This run uses the ASAP7 PDK with modified .lib files. The gates' delay, capacitance and power values were changed, so the results differ from those of the original ASAP7. The other PDK files (.lef, .gds, wire RC) are unchanged.

$ cat src/rtl/nes_pkg.sv
// nes_pkg: shared state encoding, button indices and frame width for the NES pad responder
package nes_pkg;
  typedef enum logic [1:0] {IDLE, LOAD, SHIFTING, DONE} nes_state_t;
  localparam int NES_BITS  = 8;
  localparam int BTN_A      = 0;
  localparam int BTN_B      = 1;
  localparam int BTN_SELECT = 2;
  localparam int BTN_START  = 3;
  localparam int BTN_UP     = 4;
  localparam int BTN_DOWN   = 5;
  localparam int BTN_LEFT   = 6;
  localparam int BTN_RIGHT  = 7;
endpackage

$ cat src/rtl/nes_input_sync.sv
// nes_input_sync: multi-stage synchronizer with rise/fall pulse detection
//   clk, reset (async active-low), d (asynchronous pin)
//   q (synchronized level), rise/fall (one-cycle pulses on q edges)
module nes_input_sync #(
  parameter int SYNC_STAGES = 2
) (
  input  logic clk,
  input  logic reset,
  input  logic d,
  output logic q,
  output logic rise,
  output logic fall
);
  logic [SYNC_STAGES-1:0] sync;
  logic prev;
  always_ff @(posedge clk or negedge reset) begin
    if (!reset) begin
      sync <= '0;
      prev <= 1'b0;
    end else begin
      sync <= {sync[SYNC_STAGES-2:0], d};
      prev <= sync[SYNC_STAGES-1];
    end
  end
  assign q    = sync[SYNC_STAGES-1];
  assign rise = q & ~prev;
  assign fall = ~q & prev;
endmodule

$ cat src/rtl/nes_controller_responder.sv
// nes_controller_responder: CD4021-style NES pad emulation driven by a button vector
//   clk, reset (async active-low), nesLatch/nesClock (async host pins), buttons (active-high)
//   nesData (active-low serial), frameDone/frameAbort (pulses), frameCount, busy
module nes_controller_responder
  import nes_pkg::*;
#(
  parameter int SYNC_STAGES    = 2,
  parameter int TIMEOUT_CYCLES = 50000
) (
  input  logic                clk,
  input  logic                reset,
  input  logic                nesLatch,
  input  logic                nesClock,
  input  logic [NES_BITS-1:0] buttons,
  output logic                nesData,
  output logic                frameDone,
  output logic                frameAbort,
  output logic [7:0]          frameCount,
  output logic                busy
);
  localparam int TW = $clog2(TIMEOUT_CYCLES + 1);
  nes_state_t state, state_d;
  logic latch_s, latch_rise, latch_fall;
  logic clk_s_unused, clk_rise, clk_fall_unused;
  logic [NES_BITS-1:0] sr;
  logic [2:0] bit_cnt;
  logic [TW-1:0] to_cnt;
  logic do_shift, done_d, abort_d, timed_out;
  nes_input_sync #(.SYNC_STAGES(SYNC_STAGES)) u_latch (
    .clk(clk), .reset(reset), .d(nesLatch),
    .q(latch_s), .rise(latch_rise), .fall(latch_fall)
  );
  nes_input_sync #(.SYNC_STAGES(SYNC_STAGES)) u_clock (
    .clk(clk), .reset(reset), .d(nesClock),
    .q(clk_s_unused), .rise(clk_rise), .fall(clk_fall_unused)
  );
  assign timed_out = to_cnt == TW'(TIMEOUT_CYCLES);
  assign busy      = (state == LOAD) || (state == SHIFTING);
  // A latch rise outranks a simultaneous clock rise, so the clock edge is dropped.
  always_comb begin
    state_d  = state;
    do_shift = 1'b0;
    done_d   = 1'b0;
    abort_d  = 1'b0;
    case (state)
      IDLE:    state_d = latch_s ? LOAD : IDLE;
      LOAD:    state_d = latch_fall ? SHIFTING : LOAD;
      SHIFTING: begin
        if (latch_rise) begin
          state_d = LOAD;
          abort_d = 1'b1;
        end else if (clk_rise) begin
          do_shift = 1'b1;
          done_d   = bit_cnt == 3'd7;
          state_d  = done_d ? DONE : SHIFTING;
        end else if (timed_out) begin
          state_d = IDLE;
          abort_d = 1'b1;
        end
      end
      default: state_d = latch_rise ? LOAD : DONE;
    endcase
  end
  always_ff @(posedge clk or negedge reset) begin
    if (!reset) begin
      state      <= IDLE;
      sr         <= '1;
      bit_cnt    <= '0;
      to_cnt     <= '0;
      nesData    <= 1'b1;
      frameDone  <= 1'b0;
      frameAbort <= 1'b0;
      frameCount <= '0;
    end else begin
      state      <= state_d;
      frameDone  <= done_d;
      frameAbort <= abort_d;
      frameCount <= frameCount + {7'b0, done_d};
      to_cnt     <= (state != SHIFTING || clk_rise) ? '0 : timed_out ? to_cnt : to_cnt + 1'b1;
      if (state == LOAD) begin
        sr      <= ~buttons;
        bit_cnt <= '0;
        nesData <= ~buttons[BTN_A];
      end else if (do_shift) begin
        sr      <= {1'b0, sr[NES_BITS-1:1]};
        bit_cnt <= bit_cnt + 3'd1;
        nesData <= done_d ? 1'b0 : sr[1];
      end else if (state == DONE) begin
        nesData <= 1'b0;
      end
    end
  end
endmodule

$ cat config.mk
export PLATFORM = asap7
export DESIGN_NAME = nes_controller_responder
export DESIGN_NICKNAME = d
export VERILOG_FILES = /design/src/rtl/nes_pkg.sv /design/src/rtl/nes_input_sync.sv /design/src/rtl/nes_controller_responder.sv
export SDC_FILE = /design/constraint.sdc
export NUM_CORES = 1
export LEC_CHECK = 0
export BUFFER_PORTS_ARGS = -buffer_cell BUFx2_ASAP7_75t_R
export CAP_MARGIN = 20
export CORE_UTILIZATION = 40
export CORNER = TC
export CTS_BUF_LIST = BUFx4_ASAP7_75t_R
export DETAILED_ROUTE_END_ITERATION = 10
export MAX_ROUTING_LAYER = M5
export SETUP_SLACK_MARGIN = 20.0
export SLEW_MARGIN = 20
export SYNTH_ARGS = -nofsm -noshare
export SYNTH_HDL_FRONTEND = slang
export SYNTH_SLANG_ARGS = --single-unit
export TC_NLDM_LIB_FILES = /design/modified/asap7sc7p5t_AO_RVT_TT_nldm_211120.lib /design/modified/asap7sc7p5t_INVBUF_RVT_TT_nldm_220122.lib /design/modified/asap7sc7p5t_OA_RVT_TT_nldm_211120.lib /design/modified/asap7sc7p5t_SIMPLE_RVT_TT_nldm_211120.lib /design/modified/asap7sc7p5t_SEQ_RVT_TT_nldm_220123.lib
$ cat constraint.sdc
# times in ps, capacitances in fF
create_clock -name clk -period 420 [get_ports clk]
set_clock_uncertainty 10 [all_clocks]
set_input_delay 21 -clock clk [delete_from_list [all_inputs] [get_ports clk]]
set_output_delay 21 -clock clk [all_outputs]
set_load 0.5 [all_outputs]
$ cat asap7_excerpts/config.mk
# From asap7/config.mk (excerpt)
# The design's config.mk overrides what is set with ?=.
export DONT_USE_CELLS          = *x1p*_ASAP7* *xp*_ASAP7*
export DONT_USE_CELLS          += SDF* ICG*
export IO_PLACER_H             ?= M4
export IO_PLACER_V             ?= M5
export MIN_ROUTING_LAYER       ?= M2
export MIN_CLK_ROUTING_LAYER   ?= M4
export MAX_ROUTING_LAYER       ?= M7
$ cat asap7_excerpts/tech.lef
# From asap7/lef/asap7_tech_1x_201209.lef (excerpt)
LAYER M1
  TYPE ROUTING ;
  DIRECTION VERTICAL ;
  PITCH 0.036 ;
  WIDTH 0.018 ;
END M1
LAYER M2
  TYPE ROUTING ;
  DIRECTION HORIZONTAL ;
  WIDTH 0.018 ;
  PITCH 0.045 0.036 ;
END M2
LAYER M3
  TYPE ROUTING ;
  DIRECTION VERTICAL ;
  PITCH 0.036 ;
  WIDTH 0.018 ;
END M3
LAYER M4
  TYPE ROUTING ;
  DIRECTION HORIZONTAL ;
  PITCH 0.048 ;
  WIDTH 0.024 ;
END M4
LAYER M5
  TYPE ROUTING ;
  DIRECTION VERTICAL ;
  PITCH 0.048 ;
  WIDTH 0.024 ;
END M5
LAYER M6
  TYPE ROUTING ;
  DIRECTION HORIZONTAL ;
  PITCH 0.064 ;
  WIDTH 0.032 ;
END M6
LAYER M7
  TYPE ROUTING ;
  DIRECTION VERTICAL ;
  PITCH 0.064 ;
  WIDTH 0.032 ;
  TYPE ROUTING ;
  DIRECTION VERTICAL ;
END M7
# From asap7/lef/asap7sc7p5t_28_R_1x_220121a.lef (excerpt)
SITE asap7sc7p5t
  CLASS CORE ;
  SIZE 0.054 BY 0.270 ;
END asap7sc7p5t
$ cat asap7_excerpts/setRC.tcl
# From asap7/setRC.tcl (excerpt)
# kohm/um and fF/um, for estimates until the routed wires are extracted.
set_layer_rc -layer M2 -resistance 4.62311E-02 -capacitance 1.84542E-01
set_layer_rc -layer M3 -resistance 3.63251E-02 -capacitance 1.53955E-01
set_layer_rc -layer M4 -resistance 2.03083E-02 -capacitance 1.89434E-01
set_layer_rc -layer M5 -resistance 1.93005E-02 -capacitance 1.71593E-01
set_layer_rc -layer M6 -resistance 1.18619E-02 -capacitance 1.76146E-01
set_layer_rc -layer M7 -resistance 1.25311E-02 -capacitance 1.47030E-01
set_wire_rc -signal -resistance 3.23151E-02 -capacitance 1.73323E-01
set_wire_rc -clock -resistance 5.13971E-02 -capacitance 1.44549E-01
$ cat asap7_excerpts/modified/cells.lib
/* modified .lib: these are not the original PDK's values */
/* An excerpt, not the whole library; the values are the modified ones that the flow read. It holds,
   for a selection of cell families, the type with the most total area after synthesis of run 1.
   Some cells of the worst setup path after synthesis of run 1 are included. Delay tables are given
   for some arcs of that path, cut to the rows and columns near its slews and loads. Where several
   tables fit an arc's edges, the slowest sets its delay; tables that set no delay on this path are
   left out. The other tables are samples, cut to their first index points. All files have the units
   and conditions of the first. Other cells, attributes and tables are omitted. */
/* /design/modified/asap7sc7p5t_AO_RVT_TT_nldm_211120.lib (modified) */
library (asap7sc7p5t_AO_RVT_TT_nldm_211120) {
  delay_model : table_lookup;
  capacitive_load_unit (1,ff);
  leakage_power_unit : "1pW";
  time_unit : "1ps";
  voltage_unit : "1V";
  nom_voltage : 0.7;
  lu_table_template (delay_template_7x7_x1) {
    variable_1 : input_net_transition;
    variable_2 : total_output_net_capacitance;
  }
  power_lut_template (power_template_7x7_x1) {
    variable_1 : input_transition_time;
    variable_2 : total_output_net_capacitance;
  }
  cell (AO31x2_ASAP7_75t_R) {
    area : 0.23328;
    leakage_power () {
      value : 140.918;
    }
    pin (Y) {
      direction : output;
      function : "(A1 * A2 * A3) + (B)";
      timing () {
        related_pin : "A1";
        timing_sense : positive_unate;
        timing_type : combinational;
        cell_rise (delay_template_7x7_x1) {
          index_1 ("5, 10, 20");
          index_2 ("1.44, 2.88");
          values ( \
            "16.6662, 19.64", \
            "17.7571, 20.7248", \
            "20.1852, 23.1496" \
          );
        }
      }
      internal_power () {
        related_pin : "B";
        when : "(!A1 * !A2 * !A3)";
        rise_power (power_template_7x7_x1) {
          index_1 ("5, 10");
          index_2 ("1.44, 2.88");
          values ( \
            "0.193062, 0.204406", \
            "0.18102, 0.191658" \
          );
        }
      }
    }
    pin (A1) {
      direction : input;
      capacitance : 1.17401;
    }
    pin (A2) {
      direction : input;
      capacitance : 1.0928;
    }
    pin (A3) {
      direction : input;
      capacitance : 1.08189;
    }
    pin (B) {
      direction : input;
      capacitance : 0.966482;
    }
  }
}
/* /design/modified/asap7sc7p5t_INVBUF_RVT_TT_nldm_220122.lib (modified) */
library (asap7sc7p5t_INVBUF_RVT_TT_nldm_211120) {
  lu_table_template (delay_template_7x7_x1) {
    variable_1 : input_net_transition;
    variable_2 : total_output_net_capacitance;
  }
  cell (BUFx2_ASAP7_75t_R) {
    area : 0.0729;
    leakage_power () {
      value : 88.6769;
    }
    pin (Y) {
      direction : output;
      function : "A";
    }
    pin (A) {
      direction : input;
      capacitance : 0.764019;
    }
  }
  cell (BUFx6f_ASAP7_75t_R) {
    area : 0.1458;
    pin (Y) {
      direction : output;
      function : "A";
      timing () {
        related_pin : "A";
        timing_sense : positive_unate;
        timing_type : combinational;
        cell_fall (delay_template_7x7_x1) {
          index_1 ("10, 20");
          index_2 ("5.76, 11.52");
          values ( \
            "20.7336, 24.6517", \
            "24.4181, 28.3366" \
          );
        }
      }
    }
    pin (A) {
      direction : input;
      capacitance : 1.7201;
    }
  }
  cell (INVx1_ASAP7_75t_R) {
    area : 0.04374;
    leakage_power () {
      value : 59.3442;
    }
    pin (Y) {
      direction : output;
      function : "!A";
      timing () {
        related_pin : "A";
        timing_sense : negative_unate;
        timing_type : combinational;
        cell_rise (delay_template_7x7_x1) {
          index_1 ("5, 10, 20");
          index_2 ("0.72, 1.44, 2.88");
          values ( \
            "7.80508, 11.1206, 17.6003", \
            "9.83028, 13.126, 19.5636", \
            "13.1003, 17.2535, 23.916" \
          );
        }
      }
    }
    pin (A) {
      direction : input;
      capacitance : 0.712917;
    }
  }
}
/* /design/modified/asap7sc7p5t_OA_RVT_TT_nldm_211120.lib (modified) */
library (asap7sc7p5t_OA_RVT_TT_nldm_211120) {
  lu_table_template (delay_template_7x7_x1) {
    variable_1 : input_net_transition;
    variable_2 : total_output_net_capacitance;
  }
  cell (OAI21x1_ASAP7_75t_R) {
    area : 0.11664;
    leakage_power () {
      value : 93.857;
    }
    pin (Y) {
      direction : output;
      function : "(!A1 * !A2) + (!B)";
      timing () {
        related_pin : "B";
        timing_sense : negative_unate;
        timing_type : combinational;
        when : "(!A1 * A2)";
        cell_rise (delay_template_7x7_x1) {
          index_1 ("10, 20, 40");
          index_2 ("0.72, 1.44, 2.88");
          values ( \
            "7.75458, 9.40988, 12.384", \
            "10.2616, 12.522, 16.2061", \
            "13.6504, 16.8707, 21.9448" \
          );
        }
      }
    }
    pin (A1) {
      direction : input;
      capacitance : 1.1569;
    }
    pin (A2) {
      direction : input;
      capacitance : 0.990597;
    }
    pin (B) {
      direction : input;
      capacitance : 1.30072;
    }
  }
}
/* /design/modified/asap7sc7p5t_SIMPLE_RVT_TT_nldm_211120.lib (modified) */
library (asap7sc7p5t_SIMPLE_RVT_TT_nldm_211120) {
  lu_table_template (delay_template_7x7_x1) {
    variable_1 : input_net_transition;
    variable_2 : total_output_net_capacitance;
  }
  power_lut_template (power_template_7x7_x1) {
    variable_1 : input_transition_time;
    variable_2 : total_output_net_capacitance;
  }
  cell (AND3x1_ASAP7_75t_R) {
    area : 0.08748;
    leakage_power () {
      value : 100.76;
    }
    pin (Y) {
      direction : output;
      function : "(A * B * C)";
      timing () {
        related_pin : "A";
        timing_sense : positive_unate;
        timing_type : combinational;
        cell_rise (delay_template_7x7_x1) {
          index_1 ("5, 10");
          index_2 ("0.72, 1.44, 2.88");
          values ( \
            "15.7703, 18.4936, 23.151", \
            "16.7033, 19.4607, 24.0646" \
          );
        }
      }
    }
    pin (A) {
      direction : input;
      capacitance : 0.802067;
    }
    pin (B) {
      direction : input;
      capacitance : 0.7521;
    }
    pin (C) {
      direction : input;
      capacitance : 0.751114;
    }
  }
  cell (MAJx2_ASAP7_75t_R) {
    area : 0.13122;
    leakage_power () {
      value : 141.582;
    }
    pin (Y) {
      direction : output;
      function : "(A * B) + (A * C) + (B * C)";
      timing () {
        related_pin : "A";
        timing_sense : positive_unate;
        timing_type : combinational;
        cell_rise (delay_template_7x7_x1) {
          index_1 ("5, 10");
          index_2 ("1.44, 2.88, 5.76");
          values ( \
            "16.1368, 19.0002, 23.8621", \
            "17.2353, 20.093, 24.9546" \
          );
        }
      }
    }
    pin (A) {
      direction : input;
      capacitance : 0.824713;
    }
    pin (B) {
      direction : input;
      capacitance : 1.55624;
    }
    pin (C) {
      direction : input;
      capacitance : 1.32343;
    }
  }
  cell (NAND2x1_ASAP7_75t_R) {
    area : 0.08748;
    leakage_power () {
      value : 90.3231;
    }
    pin (Y) {
      direction : output;
      function : "(!A) + (!B)";
      timing () {
        related_pin : "A";
        timing_sense : negative_unate;
        timing_type : combinational;
        cell_rise (delay_template_7x7_x1) {
          index_1 ("5, 10");
          index_2 ("0.72, 1.44");
          values ( \
            "8.40545, 10.8065", \
            "9.79493, 12.2747" \
          );
        }
      }
    }
    pin (A) {
      direction : input;
      capacitance : 1.00999;
    }
    pin (B) {
      direction : input;
      capacitance : 1.01014;
    }
  }
  cell (NOR2x1_ASAP7_75t_R) {
    area : 0.08748;
    leakage_power () {
      value : 76.3184;
    }
    pin (Y) {
      direction : output;
      function : "(!A * !B)";
      timing () {
        related_pin : "A";
        timing_sense : negative_unate;
        timing_type : combinational;
        cell_rise (delay_template_7x7_x1) {
          index_1 ("5, 10, 20");
          index_2 ("0.72, 1.44");
          values ( \
            "8.54645, 11.13", \
            "9.93105, 12.535", \
            "12.1294, 15.0269" \
          );
        }
      }
    }
    pin (A) {
      direction : input;
      capacitance : 0.961306;
    }
    pin (B) {
      direction : input;
      capacitance : 0.976493;
    }
  }
  cell (OR3x1_ASAP7_75t_R) {
    area : 0.08748;
    leakage_power () {
      value : 95.8229;
    }
    pin (Y) {
      direction : output;
      function : "(A) + (B) + (C)";
      timing () {
        related_pin : "A";
        timing_sense : positive_unate;
        timing_type : combinational;
        cell_fall (delay_template_7x7_x1) {
          index_1 ("5, 10, 20, 40");
          index_2 ("1.44, 2.88");
          values ( \
            "29.047, 34.9275", \
            "30.0775, 35.9393", \
            "32.9105, 38.7651", \
            "38.4082, 44.3262" \
          );
        }
      }
      internal_power () {
        related_pin : "C";
        rise_power (power_template_7x7_x1) {
          index_1 ("5, 10, 20");
          index_2 ("0.72, 1.44");
          values ( \
            "0.111088, 0.115736", \
            "0.106992, 0.111554", \
            "0.102729, 0.106296" \
          );
        }
      }
    }
    pin (A) {
      direction : input;
      capacitance : 0.810367;
    }
    pin (B) {
      direction : input;
      capacitance : 0.757695;
    }
    pin (C) {
      direction : input;
      capacitance : 0.758087;
    }
  }
  cell (OR4x2_ASAP7_75t_R) {
    area : 0.11664;
    pin (Y) {
      direction : output;
      function : "(A) + (B) + (C) + (D)";
      timing () {
        related_pin : "D";
        timing_sense : positive_unate;
        timing_type : combinational;
        cell_fall (delay_template_7x7_x1) {
          index_1 ("40, 80");
          index_2 ("1.44, 2.88, 5.76");
          values ( \
            "51.1916, 55.8588, 63.1839", \
            "56.7273, 61.4828, 68.9329" \
          );
        }
      }
    }
    pin (A) {
      direction : input;
      capacitance : 0.814125;
    }
    pin (B) {
      direction : input;
      capacitance : 0.75566;
    }
    pin (C) {
      direction : input;
      capacitance : 0.751204;
    }
    pin (D) {
      direction : input;
      capacitance : 0.775061;
    }
  }
  cell (OR5x1_ASAP7_75t_R) {
    area : 0.11664;
    pin (Y) {
      direction : output;
      function : "(A) + (B) + (C) + (D) + (E)";
      timing () {
        related_pin : "E";
        timing_sense : positive_unate;
        timing_type : combinational;
        cell_fall (delay_template_7x7_x1) {
          index_1 ("20, 40");
          index_2 ("0.72, 1.44");
          values ( \
            "47.9307, 52.4115", \
            "51.1289, 55.6233" \
          );
        }
      }
    }
    pin (A) {
      direction : input;
      capacitance : 0.707826;
    }
    pin (B) {
      direction : input;
      capacitance : 0.643444;
    }
    pin (C) {
      direction : input;
      capacitance : 0.641168;
    }
    pin (D) {
      direction : input;
      capacitance : 0.642031;
    }
    pin (E) {
      direction : input;
      capacitance : 0.693143;
    }
  }
  cell (TIEHIx1_ASAP7_75t_R) {
    area : 0.04374;
    leakage_power () {
      value : 0.990821;
    }
    pin (H) {
      direction : output;
      function : "1";
    }
  }
  cell (XNOR2x2_ASAP7_75t_R) {
    area : 0.16038;
    leakage_power () {
      value : 212.883;
    }
    pin (Y) {
      direction : output;
      function : "(A * B) + (!A * !B)";
      timing () {
        related_pin : "A";
        timing_sense : positive_unate;
        timing_type : combinational;
        when : "B";
        cell_rise (delay_template_7x7_x1) {
          index_1 ("5, 10");
          index_2 ("1.44, 2.88");
          values ( \
            "14.9705, 17.4971", \
            "15.7599, 18.286" \
          );
        }
      }
    }
    pin (A) {
      direction : input;
      capacitance : 0.982382;
    }
    pin (B) {
      direction : input;
      capacitance : 0.949751;
    }
  }
}
/* /design/modified/asap7sc7p5t_SEQ_RVT_TT_nldm_220123.lib (modified) */
library (asap7sc7p5t_SEQ_RVT_TT_nldm_220123) {
  lu_table_template (delay_template_7x7) {
    variable_1 : input_net_transition;
    variable_2 : total_output_net_capacitance;
  }
  power_lut_template (passive_power_template_7x1) {
    variable_1 : input_transition_time;
  }
  cell (DFFASRHQNx1_ASAP7_75t_R) {
    area : 0.37908;
    leakage_power () {
      value : 297.212;
    }
    pin (QN) {
      direction : output;
      function : "IQN";
      timing () {
        related_pin : "CLK";
        timing_sense : non_unate;
        timing_type : rising_edge;
        cell_fall (delay_template_7x7) {
          index_1 ("5, 10");
          index_2 ("2.88, 5.76");
          values ( \
            "65.8718, 79.0324", \
            "67.5665, 80.727" \
          );
        }
      }
    }
    pin (CLK) {
      direction : input;
      capacitance : 0.527705;
      internal_power () {
        when : "(!D * !RESETN * !SETN * !QN)";
        rise_power (passive_power_template_7x1) {
          index_1 ("5, 10, 20");
          values ( \
            "0.285705, 0.282596, 0.277374" \
          );
        }
      }
    }
    pin (D) {
      direction : input;
      capacitance : 0.640314;
    }
    pin (RESETN) {
      direction : input;
      capacitance : 0.843361;
    }
    pin (SETN) {
      direction : input;
      capacitance : 1.23057;
    }
    ff (IQN,IQNN) {
      clear : "!SETN";
      clocked_on : "CLK";
      next_state : "!D";
      preset : "!RESETN";
    }
  }
}
Results with the modified .lib:
# The excerpt's cells in the synthesized netlist of run 1
[synth_cell_usage] cell="DFFASRHQNx1" n=45 total_area_um2=17.059
[synth_cell_usage] cell="AO31x2" n=8 total_area_um2=1.866
[synth_cell_usage] cell="OR3x1" n=19 total_area_um2=1.662
[synth_cell_usage] cell="INVx1" n=34 total_area_um2=1.487
[synth_cell_usage] cell="AND3x1" n=13 total_area_um2=1.137
[synth_cell_usage] cell="XNOR2x2" n=7 total_area_um2=1.123
[synth_cell_usage] cell="NOR2x1" n=11 total_area_um2=0.962
[synth_cell_usage] cell="OR5x1" n=7 total_area_um2=0.816
[synth_cell_usage] cell="NAND2x1" n=8 total_area_um2=0.700
[synth_cell_usage] cell="OAI21x1" n=6 total_area_um2=0.700
[synth_cell_usage] cell="BUFx2" n=6 total_area_um2=0.437
[synth_cell_usage] cell="OR4x2" n=2 total_area_um2=0.233
[synth_cell_usage] cell="BUFx6f" n=1 total_area_um2=0.146
[synth_cell_usage] cell="MAJx2" n=1 total_area_um2=0.131
[synth_cell_usage] cell="TIEHIx1" n=1 total_area_um2=0.044
[synth_cell_usage] cell="types not in the excerpt (17)" n=53 total_area_um2=5.642
[synth_cell_usage] cell="total" n=222 total_area_um2=34.146

# Worst setup path after synthesis of run 1, arc by arc
# No wires, ideal clock.
[synth_launch] kind="reg-to-reg" launch_clk_at_ps=0.0
[synth_path_arcs] cell="DFFASRHQNx1" arc="CLK -> QN" edges="rise -> fall" in_slew_ps=0.0 fanout=6 load_fF=4.83 cell_delay_ps=73.1
[synth_path_arcs] cell="OR4x2" arc="D -> Y" edges="fall -> fall" in_slew_ps=49.5 fanout=1 load_fF=1.72 cell_delay_ps=53.4
[synth_path_arcs] cell="BUFx6f" arc="A -> Y" edges="fall -> fall" in_slew_ps=18.2 fanout=10 load_fF=8.53 cell_delay_ps=25.7
[synth_path_arcs] cell="OR3x1" arc="A -> Y" edges="fall -> fall" in_slew_ps=15.0 fanout=4 load_fF=2.65 cell_delay_ps=36.4
[synth_path_arcs] cell="OR5x1" arc="E -> Y" edges="fall -> fall" in_slew_ps=24.8 fanout=1 load_fF=1.30 cell_delay_ps=52.3
[synth_path_arcs] cell="OAI21x1" arc="B -> Y" edges="fall -> rise" in_slew_ps=20.6 fanout=1 load_fF=0.64 cell_delay_ps=10.1
[synth_path_end] arrival_ps=251.0 t_required_ps=386.5 slack_ps=135.6

Results with the modified .lib:
==> results of run 1 <==
[cells in the mapped netlist (2+ instances only)]
cell type    number
OR5x1             7
DFFASRHQNx1      45
NOR2x1           11
OA211x2           2
AO21x1           10
INVx2             2
AND3x1           13
BUFx2             6
OA21x2            4
OAI21x1           6
XOR2x2            4
OR4x1             5
NAND2x1           8
AND5x1            2
OR3x1            19
INVx1            34
AO31x2            8
AO32x1            2
XNOR2x2           7
AND2x2           10
OR4x2             2
NOR3x1            2
AND4x1            4
[cell usage in the layout, fill, tap and decap left out, drive strengths merged]
cell,count
AND2,10
AND3,13
AND4,4
AND5,2
AO21,10
AO211,1
AO221,1
AO31,8
AO32,2
AOI21,1
BUF,65
DFFASRHQN,45
INV,38
MAJ,1
NAND2,8
NOR2,11
NOR3,2
OA21,4
OA211,2
OAI21,6
OR2,2
OR3,19
OR4,7
OR5,7
TIEHI,45
XNOR2,7
XOR2,4
[through the flow]
step	std cells	power (uW)	utilization
2_1_floorplan	266	154.4	-
3_3_place_gp	348	164.2	0.4779
3_5_place_dp	348	164.4	0.4779
4_1_cts	391	247.4	0.5180
5_1_grt	391	254.3	0.5180
6_report	391	246.4	0.5180
[registers in the layout, summed over array words and instances (netlist names)]
name and cells:
to_cnt 16, frameCount 8, u_clock.prev 1, nesData 1
frameDone 1, sr 7, u_clock.sync 2, bit_cnt 3
state 2, frameAbort 1, u_latch.prev 1, u_latch.sync 2
[where the power goes]
part	internal, uW	switching, uW
logic	32.5	32.3
registers	99.2	6.37
clock network	30.2	45.8
[how the worst max path moves through the flow]
| stage | start | end | slack [ps] |
|---|---|---|---|
| finish | state[0] | frameCount[0] | 124 |
| global route | state[0] | frameCount[0] | 117 |
| CTS | to_cnt[0] | to_cnt[14] | 125 |
| detailed placement | to_cnt[0] | to_cnt[14] | 126 |
| global placement | to_cnt[0] | to_cnt[14] | 130 |
| floorplan | to_cnt[0] | to_cnt[14] | 136 |
[per-layer routing]
| layer | vias up | routed length (um) | global-route usage | share of wire |
|---|---|---|---|---|
| M5 | 0 | 18 | 0.01776 | 0.030 |
| M1 | 915 | - | - | - |
| M7 | - | 0 | - | 0 |
| M6 | 0 | 0 | - | 0 |
| M2 | 1323 | 245 | 0.1473 | 0.41 |
| M3 | 119 | 291 | 0.1216 | 0.48 |
| M4 | 19 | 46 | 0.01614 | 0.076 |
[what timing repair did]
| action | CTS | global route |
|---|---|---|
| endpoints found under the hold margin | 32 | 0 |
| hold buffers | 35 | 0 |
| setup buffers | 0 | 0 |
[area by class of cell]
cell class	count	area, sq um
clock buffer	6	0.6124
clock inverter	2	0.1166
fill	456	39.42
inverter	36	1.604
multi-input combinational	132	14.77
sequential	45	17.06
tap	66	1.925
tie	45	1.968
timing repair buffer	59	4.316
[cell families (layout without fill, tap and decap cells)]
| logic type | count (synthesis) | count (layout) | synth area share |
|---|---|---|---|
| DFF | 45 | 45 | 0.4996 |
| and+or+nand+nor | 85 | 85 | 0.2361 |
| adders and majority gates | 1 | 1 | 0.003843 |
| buffers and inverters | 44 | 103 | 0.06661 |
| other | 1 | 45 | 0.001281 |
| xor gates and xnor gates | 11 | 11 | 0.05167 |
| AOI/OAI and AO/OA | 35 | 35 | 0.1409 |
[critical path, cell delays in order, from the launching register on]
cell         delay [ps]
DFFASRHQNx1          85
INVx2                28
OR4x2                78
OR3x1                44
INVx1                18
XNOR2x2              18
==> impl_metrics.py, run 1 <==
metrics = {
    "outcome": {
        "status": "finished, final reports clean",
    },
    "route": {
        "routed_wirelength_um": 602,
        "firstDrtPassIters": 3,
        "vias": 2376,
        "wl_per_cell_um": 1.540,
        "drtIter0Drc": 40,
        "drc_errors": 0,
        "ant_nets": 0,
        "viasPerCell": 6.077,
    },
    "critical_path": {
        "crit_required_ps": 460,
        "critPathLaunchType": "register",
        "crit_type": "reg2reg",
        "reg2reg_from": "state[0]",
        "r2r_end": "frameCount[0]",
        "rrSetupSlack_ps": 124,
        "cp_max_fo": 16,
        "crit_arrival_ps": 335,
        "endpoint_kind": "register",
        "r2r_cells": 5,
    },
    "die": {
        "die_h_um": 11.24,
        "die_area_sq_um": 126.3,
        "core_area_sq_um": 81.79,
        "die_w_um": 11.24,
        "io_pins": 24,
        "row_count": 33,
        "start_util": 0.4175,
    },
    "yosys": {
        "synth_top_area_share": 0.4996,
        "synth_cells": 222,
        "synth_ff_type": "DFFASRHQNx1",
        "synth_largest_area_cell": "DFFASRHQNx1",
        "yosysSeqAreaShare": 0.4996,
        "synth.avg_cell_area_sq_um": 0.1538,
        "synth.top_cells.by_area": "DFFASRHQNx1 50%, AO31x2 5.5%, OR3x1 4.9%",
        "synth_cell_type_count": 32,
        "syn_area_sq_um": 34.15,
        "ys_async_sr_fraction": 1.000,
        "ys_seq_elements": 45,
        "yosysWarnings": 1,
    },
    "cts": {
        "cts_tree": "done",
        "path_clk_slew_ps": 28,
        "numCtsBuffers": 5,
        "cts.sinks": 45,
        "cts_max_level": 2,
        "cts.path.max_buffers": 2,
        "cts_resized": 0,
        "clock-root-buffer": "BUFx4",
        "clk_latency_ps": 65,
    },
    "place": {
        "dpl_cell_area_sq_um": 39.09,
        "dp_hpwl_um": 404.3,
        "preCtsSetupSlack_ps": 126.4,
        "io_buffer_count": 23,
        "place_congestion": 0.6044,
    },
    "power_and_ir_drop": {
        "leakagePower_uw": 0.02433,
        "p_per_area_nw_per_um2": 5815,
        "irDropWorstVdd_v": 0.001586,
    },
    "cells_and_area": {
        "drive_above_1_share": 0.3354,
        "nets": 336,
        "antenna_cells": 0,
        "design_area_sq_um": 42.37,
        "syn2layout_area_growth_pct": 24.08,
    },
    "timing": {
        "rsz0062_at_grt": "no",
        "period_share": 0.7039,
        "fin_crit_ps": 295.6,
        "worstMarginPinSlew_ps": 151.7,
        "setup_violations": 0,
        "finalHoldViolations": 0,
        "maxSlewViolCount": 0,
        "max_freq_ghz": 3.383,
        "whs_ps": 7.699,
        "setup_tns_ps": 0,
        "slew_headroom": 0.5258,
        "worst_slack_ps": 124.4,
    },
    "hold_path": {
        "min_from": "buttons[7]",
        "holdCritPathClass": "in2reg",
        "min_to": "sr[7]",
        "hold_path_depth": 5,
    },
    "flow_run": {
        "maxCapViolations": 0,
    },
    "grt": {
        "first_global_vias": 2269,
        "grt.total_usage": 0.08070,
        "grt_pass1_wl_um": 1012,
        "grt_overflow": 0,
        "grt_max_degree": 23,
    },
}
No activity file was read; power rests on OpenSTA's default activity.
==> run 2, diff against run 1 <==
Clock period 420 ps to 256 ps, I/O delays scaled along.
Results with the modified .lib:
==> run 2 against run 1 <==
Against the previous run:
- the flow now finishes with violations (negative setup slack)
- largest cell class unchanged
- combinational power is 100% higher
- wire length is 12% higher
- via count is 9.8% higher
- highest routed layer unchanged
==> impl_metrics.py, run 2 (synthesis results as in run 1) <==
metrics = {
    "outcome": {
        "status": "finished, violations left",
        "violations": "negative setup slack",
    },
    "grt": {
        "grt_max_degree": 20,
        "grt_pass1_wl_um": 1124,
        "use_m4": 0.01388,
        "first_global_vias": 2423,
        "grt_overflow": 0,
        "gr-max-usage-layer": "M2",
        "grt_use_m2": 0.1730,
        "grt.total_usage": 0.09111,
        "global_route.usage.m3": 0.1380,
    },
    "power_and_ir_drop": {
        "leakagePower_uw": 0.03005,
        "irDropWorstVdd_v": 0.002644,
        "p_per_area_nw_per_um2": 9057,
    },
    "critical_path": {
        "r2r_end": "to_cnt[14]",
        "endpoint_kind": "register",
        "cp_max_fo": 4,
        "reg2reg_from": "to_cnt[7]",
        "critPathLaunchType": "register",
        "rrSetupSlack_ps": -0.7,
        "crit_required_ps": 291,
        "crit_arrival_ps": 292,
        "r2r_cells": 4,
        "crit_type": "reg2reg",
    },
    "route": {
        "wl_per_cell_um": 1.567,
        "firstDrtPassIters": 2,
        "ant_nets": 0,
        "vias": 2610,
        "drtIter0Drc": 67,
        "viasPerCell": 6.042,
        "drc_errors": 0,
        "routed_wirelength_um": 677,
    },
    "place": {
        "dp_hpwl_um": 431.5,
        "place_congestion": 0.5699,
        "io_buffer_count": 23,
        "placedCellCount": 375,
        "preCtsSetupSlack_ps": 3.015,
    },
    "timing": {
        "worst_slack_ps": -0.7460,
        "slew_headroom": 0.6611,
        "fin_crit_ps": 256.7,
        "rsz0062_at_grt": "yes",
        "whs_ps": 3.150,
        "maxSlewViolCount": 0,
        "max_freq_ghz": 3.895,
        "setup_violations": 1,
        "period_share": 1.003,
        "worstMarginPinSlew_ps": 108.4,
        "finalHoldViolations": 0,
    },
    "cts": {
        "cts.path.max_buffers": 2,
        "cts_max_level": 2,
        "path_clk_slew_ps": 30,
        "cts_tree": "done",
        "clock-root-buffer": "BUFx4",
        "cts.sinks": 45,
        "numCtsBuffers": 5,
        "clk_latency_ps": 63,
    },
    "cells_and_area": {
        "drive_above_1_share": 0.4208,
        "antenna_cells": 0,
        "mostFrequentLayoutCells": "58 x BUFx2, 45 x DFFASRHQNx1, 45 x TIEHIx1",
        "largest_register": "to_cnt",
        "largestRegisters": "to_cnt: 16 flops, frameCount: 8 flops, sr: 7 flops",
        "post_layout_nonfiller_instances": 432,
        "final_core_util": 0.5690,
        "syn2layout_area_growth_pct": 36.30,
        "nets": 377,
        "mostFrequentLayoutCell": "BUFx2",
        "largest_reg_flops": 16,
    },
    "die": {
        "die_h_um": 11.24,
        "die_w_um": 11.24,
        "io_pins": 24,
        "core_area_sq_um": 81.79,
        "start_util": 0.4175,
        "row_count": 33,
        "die_area_sq_um": 126.3,
    },
    "hold_path": {
        "min_to": "sr[2]",
        "hold_path_depth": 6,
        "min_from": "buttons[2]",
        "holdCritPathClass": "in2reg",
    },
    "flow_run": {
        "maxCapViolations": 0,
    },
}
run 2: stage by stage:
stage                     total power [uW]  setup TNS (ps)  cell area [sq um]
final                                421.5         -0.7460              46.54
after global routing                 435.5          -9.676              46.54
after CTS                            419.6         -0.3000              46.25
after detailed placement             279.5               0              41.58
after global placement               279.2               0              41.58
after floorplan                      255.2          -62.85              36.32
run 2: layout make-up:
class | count | area (sq um)
Clock buffer | 5 | 0.5103
Tie cell | 45 | 1.968
Sequential cell | 45 | 17.06
Multi-Input combinational cell | 134 | 15.12
Inverter | 36 | 1.677
Timing Repair Buffer | 98 | 8.077
Tap cell | 66 | 1.925
Clock inverter | 3 | 0.2041
Fill cell | 437 | 35.25
run 2: routing by layer:
metal / share of wire / wire length [um]
M2: 0.42 / 283
M3: 0.49 / 330
M4: 0.072 / 49
M5: 0.019 / 13
M7: 0 / 0
M6: 0 / 0
run 2: report_power, final:
group | internal (uW) | switching, uW | total, uW
Combinational | 67.5 | 62.3 | 130
Sequential | 163 | 7.63 | 170
Clock | 43.4 | 78.0 | 121
run 2: worst max-delay path by stage:
stage                         start          to  slack (ps)  cells after the start
after floorplan           to_cnt[0]  to_cnt[14]         -28                      5
after global placement    to_cnt[7]  to_cnt[14]           4                      4
after detailed placement  to_cnt[7]  to_cnt[14]           3                      4
after CTS                 to_cnt[7]  to_cnt[14]        -0.3                      4
after global routing      to_cnt[7]  to_cnt[14]          -7                      4
final                     to_cnt[7]  to_cnt[14]        -0.7                      4
run 2: timing repair:
item	CTS	global route
resized for setup	10	4
setup buffers	9	1
hold buffers	36	0
gates cloned	3	0
pin swaps	18	15
setup endpoints to repair	32	32
hold endpoints to repair	37	0
run 2: worst max-delay path: stages, from the launching register on:
cell and delay [ps]:
DFFASRHQNx1 76, OR5x1 52, OR3x1 37, OR5x1 52, OAI21x1 11
==> run 3, diff against run 2 <==
Settings changed: SYNTH_HIERARCHICAL from default to 1, SYNTH_MINIMUM_KEEP_SIZE from default to 0.
Results with the modified .lib:
==> run 3 against run 2 <==
Against the previous run:
- the run still ends with negative setup slack unresolved
- first-iteration DRC count fell by 19%
- setup slack got worse by 10 ps
- global-route usage fell by 0.68 points
- power rose by 37%
- synthesized cell count fell by 8.1%
- synthesized area fell by 5.2%
- critical path type unchanged
- largest cell class unchanged
==> impl_metrics.py, run 3 <==
metrics = {
    "flow_run": {
        "maxCapViolations": 0,
    },
    "cells_and_area": {
        "drive_above_1_share": 0.4403,
        "antenna_cells": 0,
        "largest_reg_flops": 16,
        "nets": 363,
        "largest_register": "to_cnt",
        "largestRegisters": "to_cnt: 16 flops, frameCount: 8 flops, sr: 7 flops",
        "final_core_util": 0.5668,
        "syn2layout_area_growth_pct": 39.80,
        "mostFrequentLayoutCells": "64 x BUFx2, 45 x DFFASRHQNx1, 45 x TIEHIx1",
        "mostFrequentLayoutCell": "BUFx2",
    },
    "cts": {
        "numCtsBuffers": 5,
        "path_clk_slew_ps": 32,
        "cts_max_level": 2,
        "clock-root-buffer": "BUFx4",
        "clk_latency_ps": 64,
        "cts.path.max_buffers": 2,
        "cts_tree": "done",
        "cts.sinks": 45,
    },
    "critical_path": {
        "endpoint": "frameCount[3]",
        "critPathLaunchType": "register",
        "crit_required_ps": 295,
        "max_stage_delay_ps": 73,
        "slowest_stage": "DFFASRHQNx1",
        "path_cells": "INVx4, AND2x4, INVx4, OR5x1, BUFx6f, OR4x2, XNOR2x1",
        "endpoint_kind": "register",
        "cp_common_cell": "INVx4",
        "cp.depth": 7,
        "rrSetupSlack_ps": -11,
        "r2r_cells": 7,
        "r2r_end": "frameCount[3]",
        "crit_type": "reg2reg",
        "startpoint": "u_clock/sync[1]",
        "reg2reg_from": "u_clock/sync[1]",
        "cp_top_family": "simple AND/OR/NAND/NOR gates",
        "cp_max_fo": 7,
        "crit_arrival_ps": 306,
        "crit_buf_inv": 3,
    },
    "grt": {
        "grt.total_usage": 0.08435,
        "grt_overflow": 0,
        "grt_pass1_wl_um": 1034,
        "grt_max_degree": 17,
        "first_global_vias": 2388,
    },
    "power_and_ir_drop": {
        "leakagePower_uw": 0.02945,
        "irDropWorstVdd_v": 0.004066,
        "p_per_area_nw_per_um2": 12710,
    },
    "yosys": {
        "yosysWarnings": 34,
        "syn_area_sq_um": 32.38,
        "synth_cells": 204,
        "synth.avg_cell_area_sq_um": 0.1587,
    },
    "route": {
        "routed_wirelength_um": 601,
        "drc_errors": 0,
        "wl_per_cell_um": 1.438,
        "viasPerCell": 5.732,
        "vias": 2396,
        "drtIter0Drc": 54,
        "firstDrtPassIters": 4,
        "ant_nets": 0,
    },
    "hold_path": {
        "holdCritPathClass": "in2async",
    },
    "timing": {
        "finalHoldViolations": 0,
        "max_freq_ghz": 3.746,
        "fin_crit_ps": 266.9,
        "rsz0062_at_grt": "yes",
        "maxSlewViolCount": 0,
        "worstMarginPinSlew_ps": 88.30,
        "worst_slack_ps": -10.94,
        "period_share": 1.043,
        "setup_violations": 12,
        "setup_tns_ps": -78.86,
        "whs_ps": 1.759,
        "slew_headroom": 0.7241,
    },
    "place": {
        "dp_hpwl_um": 408.8,
        "io_buffer_count": 23,
        "place_congestion": 0.5515,
    },
    "die": {
        "start_util": 0.4054,
        "die_w_um": 11.00,
        "die_area_sq_um": 120.9,
        "row_count": 33,
        "io_pins": 24,
        "core_area_sq_um": 79.87,
        "die_h_um": 11.00,
    },
    "outcome": {
        "status": "finished, violations left",
        "violations": "negative setup slack",
    },
}
run 3: cell count changes in the layout (fill, tap and decap cells not counted), sizes merged, moves of 5 or more:
cell	previous run	this run
OR3	19	11
BUF	103	109
AO221	1	6
INV	39	31
AO31	8	0
AO21	10	3
NOR2	11	3
OAI21	6	14
run 3: worst min-delay path by stage:
| stage | startpoint | cells after the start | slack, ps | to |
|---|---|---|---|---|
| detailed placement | nesClock | 1 | 9 | u_clock/sync[0] |
| CTS | reset | 4 | 3 | nesData |
| global placement | nesClock | 1 | 9 | u_clock/sync[0] |
| finish | reset | 4 | 2 | nesData |
| floorplan | reset | 0 | -23 | nesData |
| global route | reset | 4 | 4 | nesData |
run 3: area by class of cell:
cell class                 count  area, sq um
clock inverter                 3       0.2624
fill                         422        34.60
tie                           45        1.968
tap                           66        1.925
multi-input combinational    122        13.66
sequential                    45        17.06
timing repair buffer         104        8.456
clock buffer                   5       0.5103
inverter                      28        1.429
run 3: timing repair:
action,in CTS,in global routing
hold buffers,42,0
setup buffers,7,3
resized for setup,12,5
cloned,1,0
pin swaps,18,11
endpoints found under the hold margin,34,0
setup endpoints to repair,36,34
run 3: worst min-delay path, stage by stage:
cell   delay [ps]
BUFx2          14
BUFx2          17
BUFx2          17
BUFx2          38
run 3: routing by layer:
layer | track usage | up-vias | wire length [um]
M1 | - | 961 | -
M2 | 0.1421 | 1336 | 241
M3 | 0.1356 | 81 | 306
M4 | 0.01751 | 18 | 35
M5 | 0.01992 | 0 | 18
M6 | - | 0 | 0
M7 | - | - | 0
run 3: through the flow:
step | total power (uW) | cell area, sq um | setup slack (ps) | std cells
after floorplan | 360.9 | 34.34 | -15.47 | 246
after global routing | 595.1 | 45.27 | -14.44 | 418
after detailed placement | 412.4 | 39.93 | -12.39 | 357
after global placement | 411.9 | 39.93 | -14.91 | 357
final | 575.5 | 45.27 | -10.94 | 418
after CTS | 571.3 | 44.86 | -10.28 | 415
run 3: where the power goes:
| group | total [uW] | switching (uW) | internal, uW |
|---|---|---|---|
| Combinational | 243 | 118 | 126 |
| Sequential | 205 | 15.7 | 190 |
| Clock | 127 | 81.4 | 45.5 |
